[config.mk]
export PLATFORM = ihp-sg13g2
export DESIGN_NAME = decode_stage_param
export DESIGN_NICKNAME = d
export VERILOG_FILES = /design/src/rtl/decode_pkg.sv /design/src/rtl/decode_regfile.sv /design/src/rtl/decode_stage_param.sv
export SDC_FILE = /design/constraint.sdc
export NUM_CORES = 1
export LEC_CHECK = 0
export ABC_AREA = 1
export BUFFER_PORTS_ARGS = -buffer_cell sg13g2_buf_4
export CAP_MARGIN = 10
export CORE_MARGIN = 20
export CORE_UTILIZATION = 60
export DETAILED_ROUTE_END_ITERATION = 7
export MAX_ROUTING_LAYER = Metal4
export PLACE_DENSITY = 0.88
export SLEW_MARGIN = 20
export SYNTH_ARGS = -nofsm -noshare
export SYNTH_HDL_FRONTEND = slang
export SYNTH_SLANG_ARGS = --single-unit
[constraint.sdc]
create_clock -name clk -period 1.9 [get_ports clk]
set_input_delay 0.285 -clock clk [delete_from_list [all_inputs] [get_ports clk]]
set_output_delay 0.285 -clock clk [all_outputs]
set_load 0.05 [all_outputs]
[src/rtl/decode_pkg.sv]
`default_nettype none
// +----------------------------------------------------------------------+
// | decode_pkg                                                           |
// | Opcodes, instruction field positions and register-file sizing for    |
// | the 16-bit decode stage.                                             |
// | Revision: 1.0                                                        |
// +----------------------------------------------------------------------+
package decode_pkg;

    localparam int NREG      = 8;
    localparam int REG_IDX_W = 3;

    typedef logic [REG_IDX_W-1:0] reg_idx_t;
    typedef logic [2:0]           opcode_t;

    localparam opcode_t OP_LUI = 3'b011;
    localparam opcode_t OP_SW  = 3'b100;
    localparam opcode_t OP_LW  = 3'b101;
    localparam opcode_t OP_BR  = 3'b110;
    localparam opcode_t OP_SYS = 3'b111;

    localparam int OPC_LSB   = 13;
    localparam int RA_LSB    = 10;
    localparam int RB_LSB    = 7;
    localparam int RC_LSB    = 0;
    localparam int ALU_LSB   = 3;
    localparam int ALU_W     = 4;
    localparam int BR_LSB    = 7;
    localparam int BR_W      = 6;
    localparam int IMM7_W    = 7;
    localparam int IMM10_W   = 10;
    localparam int LUI_SHIFT = 6;

    function automatic reg_idx_t field_idx(input logic [15:0] instr, input int lsb);
        return instr[lsb +: REG_IDX_W];
    endfunction

endpackage
`default_nettype wire

[src/rtl/decode_regfile.sv]
`default_nettype none
// +----------------------------------------------------------------------+
// | decode_regfile                                                       |
// | NREG x XLEN register file, two combinational read ports, one write   |
// | port; r0 always reads zero.                                          |
// | Revision: 1.0                                                        |
// +----------------------------------------------------------------------+
module decode_regfile
    import decode_pkg::*;
#(
    parameter int XLEN = 16
) (
    input  logic            clk,
    input  logic            rst_n,
    input  logic            we_i,
    input  reg_idx_t        waddr_i,
    input  logic [XLEN-1:0] wdata_i,
    input  reg_idx_t        raddr1_i,
    input  reg_idx_t        raddr2_i,
    output logic [XLEN-1:0] rdata1_o,
    output logic [XLEN-1:0] rdata2_o
);

    logic [XLEN-1:0] regs_q [NREG];

    // Entry 0 is cleared by reset and never written, so it stays zero.
    always_ff @(posedge clk or negedge rst_n) begin
        if (!rst_n) begin
            for (int i = 0; i < NREG; i++) begin
                regs_q[i] <= '0;
            end
        end else if (we_i && (waddr_i != '0)) begin
            regs_q[waddr_i] <= wdata_i;
        end
    end

    assign rdata1_o = (raddr1_i == '0) ? '0 : regs_q[raddr1_i];
    assign rdata2_o = (raddr2_i == '0) ? '0 : regs_q[raddr2_i];

endmodule
`default_nettype wire

[src/rtl/decode_stage_param.sv]
`default_nettype none
// +----------------------------------------------------------------------+
// | decode_stage_param                                                   |
// | Decode stage: field decode, immediates, register file, multi-entry   |
// | load-use scoreboard and halt detection. Optional macro               |
// | DECODE_WB_BYPASS_EN forwards same-cycle writeback into operands.     |
// | Revision: 1.0                                                        |
// +----------------------------------------------------------------------+
module decode_stage_param
    import decode_pkg::*;
#(
    parameter int XLEN     = 16,
    parameter int PC_W     = 16,
    parameter int LOAD_LAT = 1
) (
    input  logic            clk,
    input  logic            rst_n,
    input  logic            flush,
    input  logic [15:0]     instr_in,
    input  logic            valid_in,
    input  logic [PC_W-1:0] pc_in,
    input  logic            wb_we,
    input  logic [2:0]      wb_tgt,
    input  logic [XLEN-1:0] wb_data,
    output logic            stall,
    output logic            valid_out,
    output logic [2:0]      opcode_out,
    output logic [2:0]      s_1_out,
    output logic [2:0]      s_2_out,
    output logic [2:0]      tgt_out,
    output logic [3:0]      alu_op_out,
    output logic [5:0]      branch_code_out,
    output logic [XLEN-1:0] imm_out,
    output logic [XLEN-1:0] d_1_out,
    output logic [XLEN-1:0] d_2_out,
    output logic [PC_W-1:0] pc_out,
    output logic            halt_out
);

    opcode_t         opcode;
    reg_idx_t        ra, rb, rc, s1, s2;
    logic [XLEN-1:0] imm_d, rd1, rd2, d1_d, d2_d;
    logic            hazard, issue, halt_d;
    reg_idx_t        tgt_d, sb_in_d;
    reg_idx_t        sb_q [LOAD_LAT];

    assign opcode = instr_in[OPC_LSB +: 3];
    assign ra     = field_idx(instr_in, RA_LSB);
    assign rb     = field_idx(instr_in, RB_LSB);
    assign rc     = field_idx(instr_in, RC_LSB);
    assign s1     = rb;
    assign s2     = (opcode == OP_SW) ? ra : rc;

    always_comb begin
        if (opcode == OP_LUI) begin
            imm_d = XLEN'({instr_in[IMM10_W-1:0], {LUI_SHIFT{1'b0}}});
        end else begin
            imm_d = XLEN'($signed(instr_in[IMM7_W-1:0]));
        end
    end

    // Both sources are compared whatever the opcode; conservative by design.
    always_comb begin
        hazard = 1'b0;
        for (int i = 0; i < LOAD_LAT; i++) begin
            if ((sb_q[i] != '0) && ((sb_q[i] == s1) || (sb_q[i] == s2))) begin
                hazard = 1'b1;
            end
        end
    end

    assign stall   = valid_in && hazard && !flush;
    assign issue   = valid_in && !flush && !stall;
    assign sb_in_d = (issue && (opcode == OP_LW) && (ra != '0)) ? ra : '0;
    assign tgt_d   = (!issue || (opcode == OP_SW) || (opcode == OP_BR)) ? '0 : ra;
    assign halt_d  = issue && (opcode == OP_SYS) && (instr_in[IMM7_W-1:0] != '0);

    always_ff @(posedge clk or negedge rst_n) begin
        if (!rst_n) begin
            for (int i = 0; i < LOAD_LAT; i++) begin
                sb_q[i] <= '0;
            end
        end else begin
            sb_q[0] <= sb_in_d;
            for (int i = 1; i < LOAD_LAT; i++) begin
                sb_q[i] <= sb_q[i-1];
            end
        end
    end

    decode_regfile #(
        .XLEN (XLEN)
    ) u_regfile (
        .clk      (clk),
        .rst_n    (rst_n),
        .we_i     (wb_we),
        .waddr_i  (wb_tgt),
        .wdata_i  (wb_data),
        .raddr1_i (s1),
        .raddr2_i (s2),
        .rdata1_o (rd1),
        .rdata2_o (rd2)
    );

`ifdef DECODE_WB_BYPASS_EN
    assign d1_d = (wb_we && (wb_tgt != '0) && (wb_tgt == s1)) ? wb_data : rd1;
    assign d2_d = (wb_we && (wb_tgt != '0) && (wb_tgt == s2)) ? wb_data : rd2;
`else
    assign d1_d = rd1;
    assign d2_d = rd2;
`endif

    always_ff @(posedge clk or negedge rst_n) begin
        if (!rst_n) begin
            valid_out       <= 1'b0;
            opcode_out      <= '0;
            s_1_out         <= '0;
            s_2_out         <= '0;
            tgt_out         <= '0;
            alu_op_out      <= '0;
            branch_code_out <= '0;
            imm_out         <= '0;
            d_1_out         <= '0;
            d_2_out         <= '0;
            pc_out          <= '0;
            halt_out        <= 1'b0;
        end else begin
            valid_out       <= issue;
            opcode_out      <= opcode;
            s_1_out         <= s1;
            s_2_out         <= s2;
            tgt_out         <= tgt_d;
            alu_op_out      <= instr_in[ALU_LSB +: ALU_W];
            branch_code_out <= instr_in[BR_LSB +: BR_W];
            imm_out         <= imm_d;
            d_1_out         <= d1_d;
            d_2_out         <= d2_d;
            pc_out          <= pc_in;
            halt_out        <= halt_d;
        end
    end

endmodule
`default_nettype wire

==> results of run 1 <==
## layer usage
layer	global-route usage	up-vias	share of wire
Metal1	-	3848	-
Metal4	0.0106	0	0.098
Metal5	-	-	0
Metal3	0.192	611	0.42
Metal2	0.338	4055	0.48
## cell type report
cell class / count / area [um2] / area share
inverter: 89 / 512 / 0.0251
clock inverter: 7 / 38.1 / 0.00187
clock buffer: 49 / 1500 / 0.0738
timing repair buffer: 291 / 3440 / 0.169
multi-input combinational: 579 / 5140 / 0.252
sequential: 199 / 9750 / 0.478
## worst max-delay path by stage
stage	startpoint	to	slack [ps]	cells past startpoint
2_1_floorplan	instr_in[15]	stall	560	10
3_3_place_gp	instr_in[14]	d_2_out[8]$_DFF_PN0_	320	14
3_5_place_dp	instr_in[14]	d_2_out[8]$_DFF_PN0_	230	14
4_1_cts	instr_in[15]	stall	230	12
5_1_grt	instr_in[15]	stall	10	12
6_report	instr_in[15]	stall	50	12
## state kept, by name (all words and copies together) (netlist names)
signal / flops
imm_out: 16
tgt_out: 3
d_1_out: 16
s_2_out: 3
sb_q: 3
d_2_out: 16
opcode_out: 3
pc_out: 16
branch_code_out: 6
alu_op_out: 3
halt_out: 1
valid_out: 1
u_regfile.regs_q: 112
## kinds of logic after synthesis
family / Yosys count / share of synthesized area
AOI/OAI and AO/OA: 345 / 0.206
and+or+nand+nor: 230 / 0.114
DFF: 199 / 0.614
buffers and inverters: 147 / 0.0629
xor gates and xnor gates: 4 / 0.00366
## synth_stat cells
cell,n
o21ai_1,204
dfrbpq_1,199
nand2_1,148
inv_1,82
a21oi_1,78
a22oi_1,46
buf_1,45
nor2_1,23
a21o_1,17
nand3_1,15
nand2b_1,14
nor2b_1,12
buf_2,10
nand2_2,5
inv_4,4
nor2_2,4
nor3_1,4
xnor2_1,4
buf_8,3
inv_2,3
and2_1,2
nor4_1,2
nor3_2,1
## what timing repair did
item / CTS / global route
setup endpoints to repair: 0 / 0
hold buffers: 19 / 6
hold endpoints to repair: 19 / 6
## through the flow
step	worst slack, ps	instance area (um2)
after global placement	320	18400
after floorplan	561	15900
final	54.1	20400
after detailed placement	225	18400
after global routing	14.2	20400
after CTS	233	20300
## worst reg2reg max path: cells and delay by family (launching register included)
kind	cells	stage delay (ps)
flip-flops	1	240
AND/OR/NAND/NOR	7	640
buffers and inverters	1	70
## power by group through the flow
stage,Clock (W),Combinational (W),Sequential (W)
finish,0.00384,0.00153,0.00668
global route,0.00399,0.00165,0.00671
CTS,0.00377,0.00148,0.00666
detailed placement,0,0.00142,0.00669
global placement,0,0.00138,0.00668
floorplan,0,0.000597,0.00688
==> summary.json, run 1 <==
{
  "drcViolationCount": 0,
  "critPathSlowestCell": "nand2_1",
  "violation_count_after_the_first_detailed_route_iteration": 814,
  "layout.cells.most_common_list": "204 x o21ai_1, 199 x dfrbpq_1, 148 x nand2_1",
  "synth.largest_area_cell": "dfrbpq_1",
  "cpLargestDelayFamily": "simple AND/OR/NAND/NOR gates",
  "path_cells": "buf_4, inv_2, nor3_1, nand2_1, nand2_2, nand2_1, nand2_1, nand3_1, nand2_1, nand2_1, inv_1, buf_4",
  "cpMostUsedCell": "nand2_1",
  "grt_antenna_before_repair": 0,
  "power_switching_share": 0.214,
  "power_w": 0.0120,
  "core_area_um2": 25800,
  "timing.final.crit_share": 0.972,
  "failed_checks": "fanout limit",
  "ioPinCount": 145,
  "tritoncts": "built",
  "post-cts-setup-buffer-count": 0,
  "p_seq_frac": 0.554,
  "synthDistinctLibCells": 23,
  "cell_depth_of_the_worst_min_delay_path": 1,
  "fin_hold_ws_ps": 26.1,
  "grt_util_all_layers": 0.181,
  "relative_contribution_of_the_clock_network_to_total_power": 0.319,
  "fin_cells": 1214,
  "clock_tree.buffer_depth": 3,
  "syn_to_final_growth_pct": 28.3,
  "cells_after_synthesis": 925,
  "part_of_the_yosys_area_used_for_sequential_elements": 0.614,
  "power.static_leakage_nw": 541,
  "max-vdd-ir-drop_mv": 9.81,
  "dpl.hpwl_mm": 27.4,
  "run_status": "complete, but fails checks",
  "synth.cell_area_um2": 15900,
  "postLayoutCoreUtil": 0.791,
  "clock-root-buffer": "buf_8",
  "num_antenna_cells": 0,
  "metal2_length_mm": 20.5,
  "timing.setup.critical_path_class": "input port to output pin",
  "report.final.setup_viol": 0,
  "largest_fanout_on_the_critical_path": 7,
  "drive_gt1_frac": 0.186,
  "internal_power_w": 0.00946,
  "power_per_cell_area_nw_per_um2": 591,
  "die_w_um": 203,
  "timing.slew.headroom": 0.852,
  "num_rows": 42,
  "tritoncts.num_buffers": 49,
  "clk_transition_reported_paths_ps": 30,
  "total_switching_power_w": 0.00258,
  "critical-path-max-stage-delay_ps": 190,
  "maxSlewViolCount": 0,
  "power.combinational.fraction": 0.127,
  "grt_max_degree": 17,
  "detail_route.wl_per_cell_um": 34.9,
  "yosysWarnings": 1,
  "min_delay_worst_endpoint": "opcode_out[1]$_DFF_PN0_",
  "drv.max_cap_violation_count": 0,
  "tapCellCount": 0,
  "port-buffer-count": 144,
  "setup_repair_after_global_routing_missed_its_margin": "no",
  "setup.worst_path.start_class": "input port",
  "yosysTopAreaCellShare": 0.614,
  "vias_per_std_cell": 7.01,
  "num_vias": 8514,
  "reg2reg_slack_ps": 810,
  "r2r.worst_path.cells": 8,
  "cts_htree_levels": 5,
  "cp_data_required_time_ps": 1620,
  "timing.rr.start": "sb_q[0]$_DFF_PN0_",
  "global_route.overflow_total": 0,
  "detailroute.wirelength.metal4_mm": 4.16,
  "first_global_vias": 7966,
  "final_net_count": 1265,
  "drt_wl_total_mm": 42.3,
  "synth_seq_cells": 199,
  "timing.rr.end": "tgt_out[0]$_DFF_PN0_",
  "worst_clock_skew_ps": 14.0,
  "fmax_ghz": 0.542,
  "grt_first_pass_wirelength_mm": 61.4,
  "antenna_left": 0,
  "syn-num-nets": 981,
  "routed_length_on_metal3_mm": 17.7,
  "place.detailed.instances": 1133,
  "critPathArrivalTime_ps": 1560,
  "gpl.final_weighted_congestion": 0.789,
  "syn_area_per_cell_um2": 17.2,
  "fin_setup_tns_ps": 0,
  "clk-insertion-delay-late_ps": 380,
  "tightestPinTransition_ps": 371,
  "n_fill_cell": 865,
  "initial_utilization": 0.617,
  "ctsResizeCount": 0,
  "max_fanout_violation_count": 1,
  "hold_start": "instr_in[14]",
  "fin_crit_ps": 1850,
  "timing.hold.worst.class": "input port to flip-flop",
  "hold_violations": 0,
  "ys_top_cells_by_area": "dfrbpq_1 61%, o21ai_1 12%, nand2_1 6.8%",
  "fp.dieArea_um2": 41100,
  "timing.critical_path.buf_inv": 4,
  "layout_commonest_cell": "o21ai_1",
  "numClockSinks": 199,
  "detailedRoute.firstPassIterationCount": 5,
  "cp-end-kind": "output pin",
  "die-height_um": 203
}
No activity file was read; power rests on OpenSTA's default activity.
==> run 2, diff against run 1 <==
--- a/config.mk
+++ b/config.mk
@@ -13,6 +13,7 @@
 export DETAILED_ROUTE_END_ITERATION = 7
 export MAX_ROUTING_LAYER = Metal4
 export PLACE_DENSITY = 0.88
+export SETUP_SLACK_MARGIN = 0.4
 export SLEW_MARGIN = 20
 export SYNTH_ARGS = -nofsm -noshare
 export SYNTH_HDL_FRONTEND = slang
==> summary.json, run 2 (synthesis results as in run 1) <==
{
  "fin_setup_tns_ps": 0,
  "global_route.overflow_total": 0,
  "grt_max_degree": 17,
  "min_delay_worst_endpoint": "u_regfile.regs_q[1]$_DFFE_PN0P_",
  "largest_fanout_on_the_critical_path": 5,
  "timing.rr.start": "sb_q[0]$_DFF_PN0_",
  "dpl.hpwl_mm": 27.4,
  "vias_per_std_cell": 7.07,
  "clk-insertion-delay-late_ps": 380,
  "place_ws_ps": 225,
  "p_seq_frac": 0.553,
  "drv.max_cap_violation_count": 0,
  "setup_repair_after_global_routing_missed_its_margin": "yes",
  "layout.cells.most_common_list": "204 x o21ai_1, 197 x dfrbpq_1, 144 x nand2_1, 144 x buf_4, 114 x buf_1",
  "num_rows": 42,
  "power_per_cell_area_nw_per_um2": 586,
  "failed_checks": "fanout limit",
  "drcViolationCount": 0,
  "n_fill_cell": 846,
  "port-buffer-count": 144,
  "worst_clock_skew_ps": 12.9,
  "grt_first_pass_wirelength_mm": 62.4,
  "gpl.final_weighted_congestion": 0.789,
  "largest_reg_flops": 112,
  "max_fanout_violation_count": 1,
  "layout_commonest_cell": "o21ai_1",
  "detail_route.wl_per_cell_um": 35.4,
  "cell_depth_of_the_worst_min_delay_path": 3,
  "report.final.setup_viol": 0,
  "timing.rr.end": "sb_q[2]$_DFF_PN0_",
  "power.static_leakage_nw": 534,
  "tightestPinTransition_ps": 378,
  "fmax_ghz": 0.637,
  "syn_to_final_growth_pct": 29.7,
  "timing.slew.headroom": 0.849,
  "detailedRoute.firstPassIterationCount": 5,
  "numClockSinks": 199,
  "hold_start": "wb_data[1]",
  "drive_gt1_frac": 0.193,
  "internal_power_w": 0.00947,
  "fin_hold_ws_ps": 83.4,
  "timing.final.crit_share": 0.826,
  "cp-end-kind": "output pin",
  "core_area_um2": 25800,
  "cp_data_required_time_ps": 1620,
  "maxSlewViolCount": 0,
  "grt_util_all_layers": 0.185,
  "clock-root-buffer": "buf_8",
  "reg2reg_slack_ps": 690,
  "postLayoutCoreUtil": 0.800,
  "fp.dieArea_um2": 41100,
  "clock_tree.buffer_depth": 3,
  "tapCellCount": 0,
  "die_w_um": 203,
  "r2r.worst_path.cells": 9,
  "top_register": "u_regfile.regs_q",
  "cts_htree_levels": 5,
  "setup.worst_path.start_class": "input port",
  "drt_wl_total_mm": 43.5,
  "relative_contribution_of_the_clock_network_to_total_power": 0.318,
  "final.setup.worst_slack_ps": 330,
  "final_net_count": 1277,
  "violation_count_after_the_first_detailed_route_iteration": 874,
  "num_antenna_cells": 0,
  "die-height_um": 203,
  "power.combinational.fraction": 0.128,
  "initial_utilization": 0.617,
  "first_global_vias": 8064,
  "timing.setup.critical_path_class": "input port to output pin",
  "ioPinCount": 145,
  "timing.hold.worst.class": "input port to flip-flop",
  "run_status": "complete, but fails checks",
  "total_switching_power_w": 0.00259,
  "clk_transition_reported_paths_ps": 30,
  "max-vdd-ir-drop_mv": 14.6,
  "tritoncts": "built",
  "tritoncts.num_buffers": 49,
  "hold_violations": 0,
  "antenna_left": 0,
  "grt_antenna_before_repair": 0,
  "power_switching_share": 0.215,
  "critPathArrivalTime_ps": 1290,
  "fin_crit_ps": 1570,
  "num_vias": 8665
}
==> run 2: layout make-up <==
class                           count  area [um2]  area share
Clock inverter                      7        38.1     0.00185
Timing Repair Buffer              303        3620       0.176
Inverter                           89         530      0.0257
Clock buffer                       49        1500      0.0730
Multi-Input combinational cell    579        5160       0.250
Sequential cell                   199        9750       0.473
==> run 2: worst max-delay path by stage <==
stage	slack, ps	depth (start not counted)	startpoint	endpoint
after global routing	280	12	instr_in[13]	stall
after global placement	320	14	instr_in[14]	d_2_out[8]$_DFF_PN0_
final	330	12	instr_in[14]	stall
after detailed placement	230	14	instr_in[14]	d_2_out[8]$_DFF_PN0_
after floorplan	560	10	instr_in[15]	stall
after CTS	400	11	instr_in[14]	stall
==> run 2: power by group through the flow <==
stage	combinational (W)	sequential, W	clock (W)
after global routing	0.00167	0.00671	0.00399
after floorplan	0.000597	0.00688	0
after global placement	0.00138	0.00668	0
after detailed placement	0.00142	0.00669	0
after CTS	0.00148	0.00666	0.00377
final	0.00155	0.00668	0.00384
==> run 2: repair_timing <==
item | CTS | global route
setup buffers | 4 | 6
setup endpoints to repair | 1 | 10
gates resized for setup | 3 | 15
endpoints found under the hold margin | 19 | 8
pin swaps | 5 | 7
hold buffers | 19 | 8
==> run 2: layer usage <==
layer / part of all wire / global-route usage / wire length (um) / up-vias
Metal5: 0 / - / 0 / -
Metal4: 0.11 / 0.0141 / 4720 / 0
Metal3: 0.41 / 0.194 / 17800 / 678
Metal2: 0.48 / 0.343 / 20900 / 4102
Metal1: - / - / - / 3885
==> run 2: per-stage QoR <==
stage / total power [W] / cells / instance area [um2]
4_1_cts: 0.0119 / 1212 / 20300
2_1_floorplan: 0.00748 / 925 / 15900
5_1_grt: 0.0124 / 1226 / 20600
3_3_place_gp: 0.00806 / 1133 / 18400
6_report: 0.0121 / 1226 / 20600
3_5_place_dp: 0.00811 / 1133 / 18400
==> run 2: critical path, stage by stage <==
cell	delay [ps]
buf_8	70
inv_4	30
nand3_1	110
buf_4	120
nand2_2	50
nand3_1	130
nand2_1	70
nand3_1	130
nand2_1	70
nand2_2	80
inv_2	50
buf_8	90
==> run 3, diff against run 2 <==
--- a/config.mk
+++ b/config.mk
@@ -9,10 +9,10 @@
 export BUFFER_PORTS_ARGS = -buffer_cell sg13g2_buf_4
 export CAP_MARGIN = 10
 export CORE_MARGIN = 20
-export CORE_UTILIZATION = 60
+export CORE_UTILIZATION = 56
 export DETAILED_ROUTE_END_ITERATION = 7
 export MAX_ROUTING_LAYER = Metal4
-export PLACE_DENSITY = 0.88
+export PLACE_DENSITY = 0.83
 export SETUP_SLACK_MARGIN = 0.4
 export SLEW_MARGIN = 20
 export SYNTH_ARGS = -nofsm -noshare
==> constraint.sdc (replaced) <==
create_clock -name clk -period 1.5 [get_ports clk]
set_input_delay 0.225 -clock clk [delete_from_list [all_inputs] [get_ports clk]]
set_output_delay 0.225 -clock clk [all_outputs]
set_load 0.05 [all_outputs]
==> summary.json, run 3 (synthesis results as in run 1) <==
{
  "post-route-cell-area_um2": 21400,
  "grt_max_degree": 17,
  "hold_start": "wb_data[1]",
  "tapCellCount": 0,
  "detail_route.wl_per_cell_um": 34.8,
  "top_register": "u_regfile.regs_q",
  "failed_checks": "fanout limit",
  "setup.worst_path.start_class": "input port",
  "run_status": "complete, but fails checks",
  "maxSlewViolCount": 0,
  "timing.critical_path.buf_inv": 3,
  "first_global_vias": 8295,
  "num_antenna_cells": 0,
  "gr-max-usage-layer": "Metal2",
  "place.detailed.instances": 1157,
  "r2r.worst_path.cells": 9,
  "timing.rr.start": "sb_q[0]$_DFF_PN0_",
  "timing.setup.critical_path_class": "input port to output pin",
  "max_fanout_violation_count": 1,
  "gr-usage-metal2": 0.339,
  "drive_gt1_frac": 0.219,
  "dpl.hpwl_mm": 27.6,
  "critPathArrivalTime_ps": 1130,
  "layout.cells.most_common_list": "204 x o21ai_1, 196 x dfrbpq_1, 146 x nand2_1",
  "core_area_um2": 27300,
  "fmax_ghz": 0.737,
  "timing.rr.end": "sb_q[1]$_DFF_PN0_",
  "timing.hold.worst.class": "input port to flip-flop",
  "clock-root-buffer": "buf_8",
  "worst_clock_skew_ps": 14.6,
  "power.static_leakage_nw": 596,
  "cts_htree_levels": 5,
  "die_w_um": 208,
  "final_net_count": 1323,
  "numClockSinks": 199,
  "cp-end-kind": "output pin",
  "timing.final.crit_share": 0.905,
  "die-height_um": 208,
  "cpLargestDelayFamily": "simple AND/OR/NAND/NOR gates",
  "clk-insertion-delay-late_ps": 380,
  "largest_reg_flops": 112,
  "num_vias": 8806,
  "timing.slew.headroom": 0.864,
  "tightestPinTransition_ps": 340,
  "power_w": 0.0154,
  "grtUsagemetal3": 0.196,
  "min_delay_worst_endpoint": "u_regfile.regs_q[1]$_DFFE_PN0P_",
  "fp.dieArea_um2": 43400,
  "clock_tree.buffer_depth": 3,
  "report.final.setup_viol": 0,
  "drcViolationCount": 0,
  "global_route.overflow_total": 0,
  "initial_utilization": 0.582,
  "reg2reg_slack_ps": 330,
  "hold_violations": 0,
  "clk_transition_reported_paths_ps": 30,
  "gpl.final_weighted_congestion": 0.608,
  "fin_cells": 1272,
  "path_cells": "buf_16, nor3_2, nand2_1, nand2_2, xnor2_1, nand3_1, nand2_1, nand2_2, inv_4, buf_16",
  "max-vdd-ir-drop_mv": 8.70,
  "critical-path-max-stage-delay_ps": 130,
  "antenna_left": 0,
  "drv.max_cap_violation_count": 0,
  "drt_wl_total_mm": 44.2,
  "setup_repair_after_global_routing_missed_its_margin": "yes",
  "cp_data_required_time_ps": 1270,
  "violation_count_after_the_first_detailed_route_iteration": 762,
  "fin_crit_ps": 1360,
  "critPathSlowestCell": "nor3_2",
  "detailedRoute.firstPassIterationCount": 6,
  "largest_fanout_on_the_critical_path": 7,
  "ioPinCount": 145,
  "cell_depth_of_the_worst_min_delay_path": 3,
  "num_rows": 43,
  "vias_per_std_cell": 6.92,
  "port-buffer-count": 144,
  "power_per_cell_area_nw_per_um2": 720,
  "tritoncts": "built",
  "syn_to_final_growth_pct": 35.0,
  "grt.metal4_usage": 0.00588,
  "place_area_um2": 18700,
  "grt_antenna_before_repair": 0,
  "layout_commonest_cell": "o21ai_1",
  "grt_first_pass_wirelength_mm": 64.1,
  "tritoncts.num_buffers": 49,
  "grt_util_all_layers": 0.181
}
==> run 3: cell types whose count changed in the layout (fill, tap and decap cells not counted), sizes merged <==
cell and delta:
buf +43, dlygate4sd3 +3
==> run 3: metal layers <==
layer | share of wire | wire length [um] | vias to the layer above
Metal3 | 0.43 | 18900 | 685
Metal1 | - | - | 3976
Metal4 | 0.10 | 4460 | 0
Metal2 | 0.47 | 20800 | 4145
Metal5 | 0 | 0 | -
==> run 3: tightest hold or removal path, cell delays in order <==
cell	delay, ps
buf_4	60
nand2_1	40
o21ai_1	50
==> run 3: stage by stage <==
stage	worst slack, ps	hold WS [ps]	setup TNS, ps	utilization
final	142	25.8	0	0.786
after global routing	73.5	3.01	0	0.786
after CTS	204	2.08	0	0.781
after detailed placement	-167	282	-1500	0.685
after global placement	74.9	278	0	0.685
after floorplan	385	257	0	-
==> run 3: timing repair <==
item	in CTS	in global routing
setup endpoints to repair	16	20
resized for setup	45	12
pin swaps	20	12
hold buffers	29	1
hold endpoints to repair	29	1
setup buffers	23	6
==> run 3: cell type report <==
class	count	area [um2]
sequential	199	9750
fill	928	5860
multi-input combinational	579	5180
timing repair buffer	349	4420
clock buffer	49	1500
inverter	89	552
clock inverter	7	38.1
==> run 3: where the power goes <==
group	total, W	internal, W	switching, W
Sequential	0.00846	0.00810	0.000359
Combinational	0.00210	0.000821	0.00128
Clock	0.00489	0.00318	0.00170
Total	0.0154	0.0121	0.00334
==> run 3: how the worst max path moves through the flow <==
stage / from / end / slack [ps] / cells after the start
2_1_floorplan: instr_in[13] / d_2_out[4]$_DFF_PN0_ / 390 / 9
3_3_place_gp: instr_in[13] / d_2_out[15]$_DFF_PN0_ / 70 / 11
3_5_place_dp: instr_in[13] / d_2_out[0]$_DFF_PN0_ / -170 / 13
4_1_cts: sb_q[2]$_DFF_PN0_ / stall / 200 / 8
5_1_grt: instr_in[13] / stall / 70 / 10
6_report: instr_in[13] / stall / 140 / 10
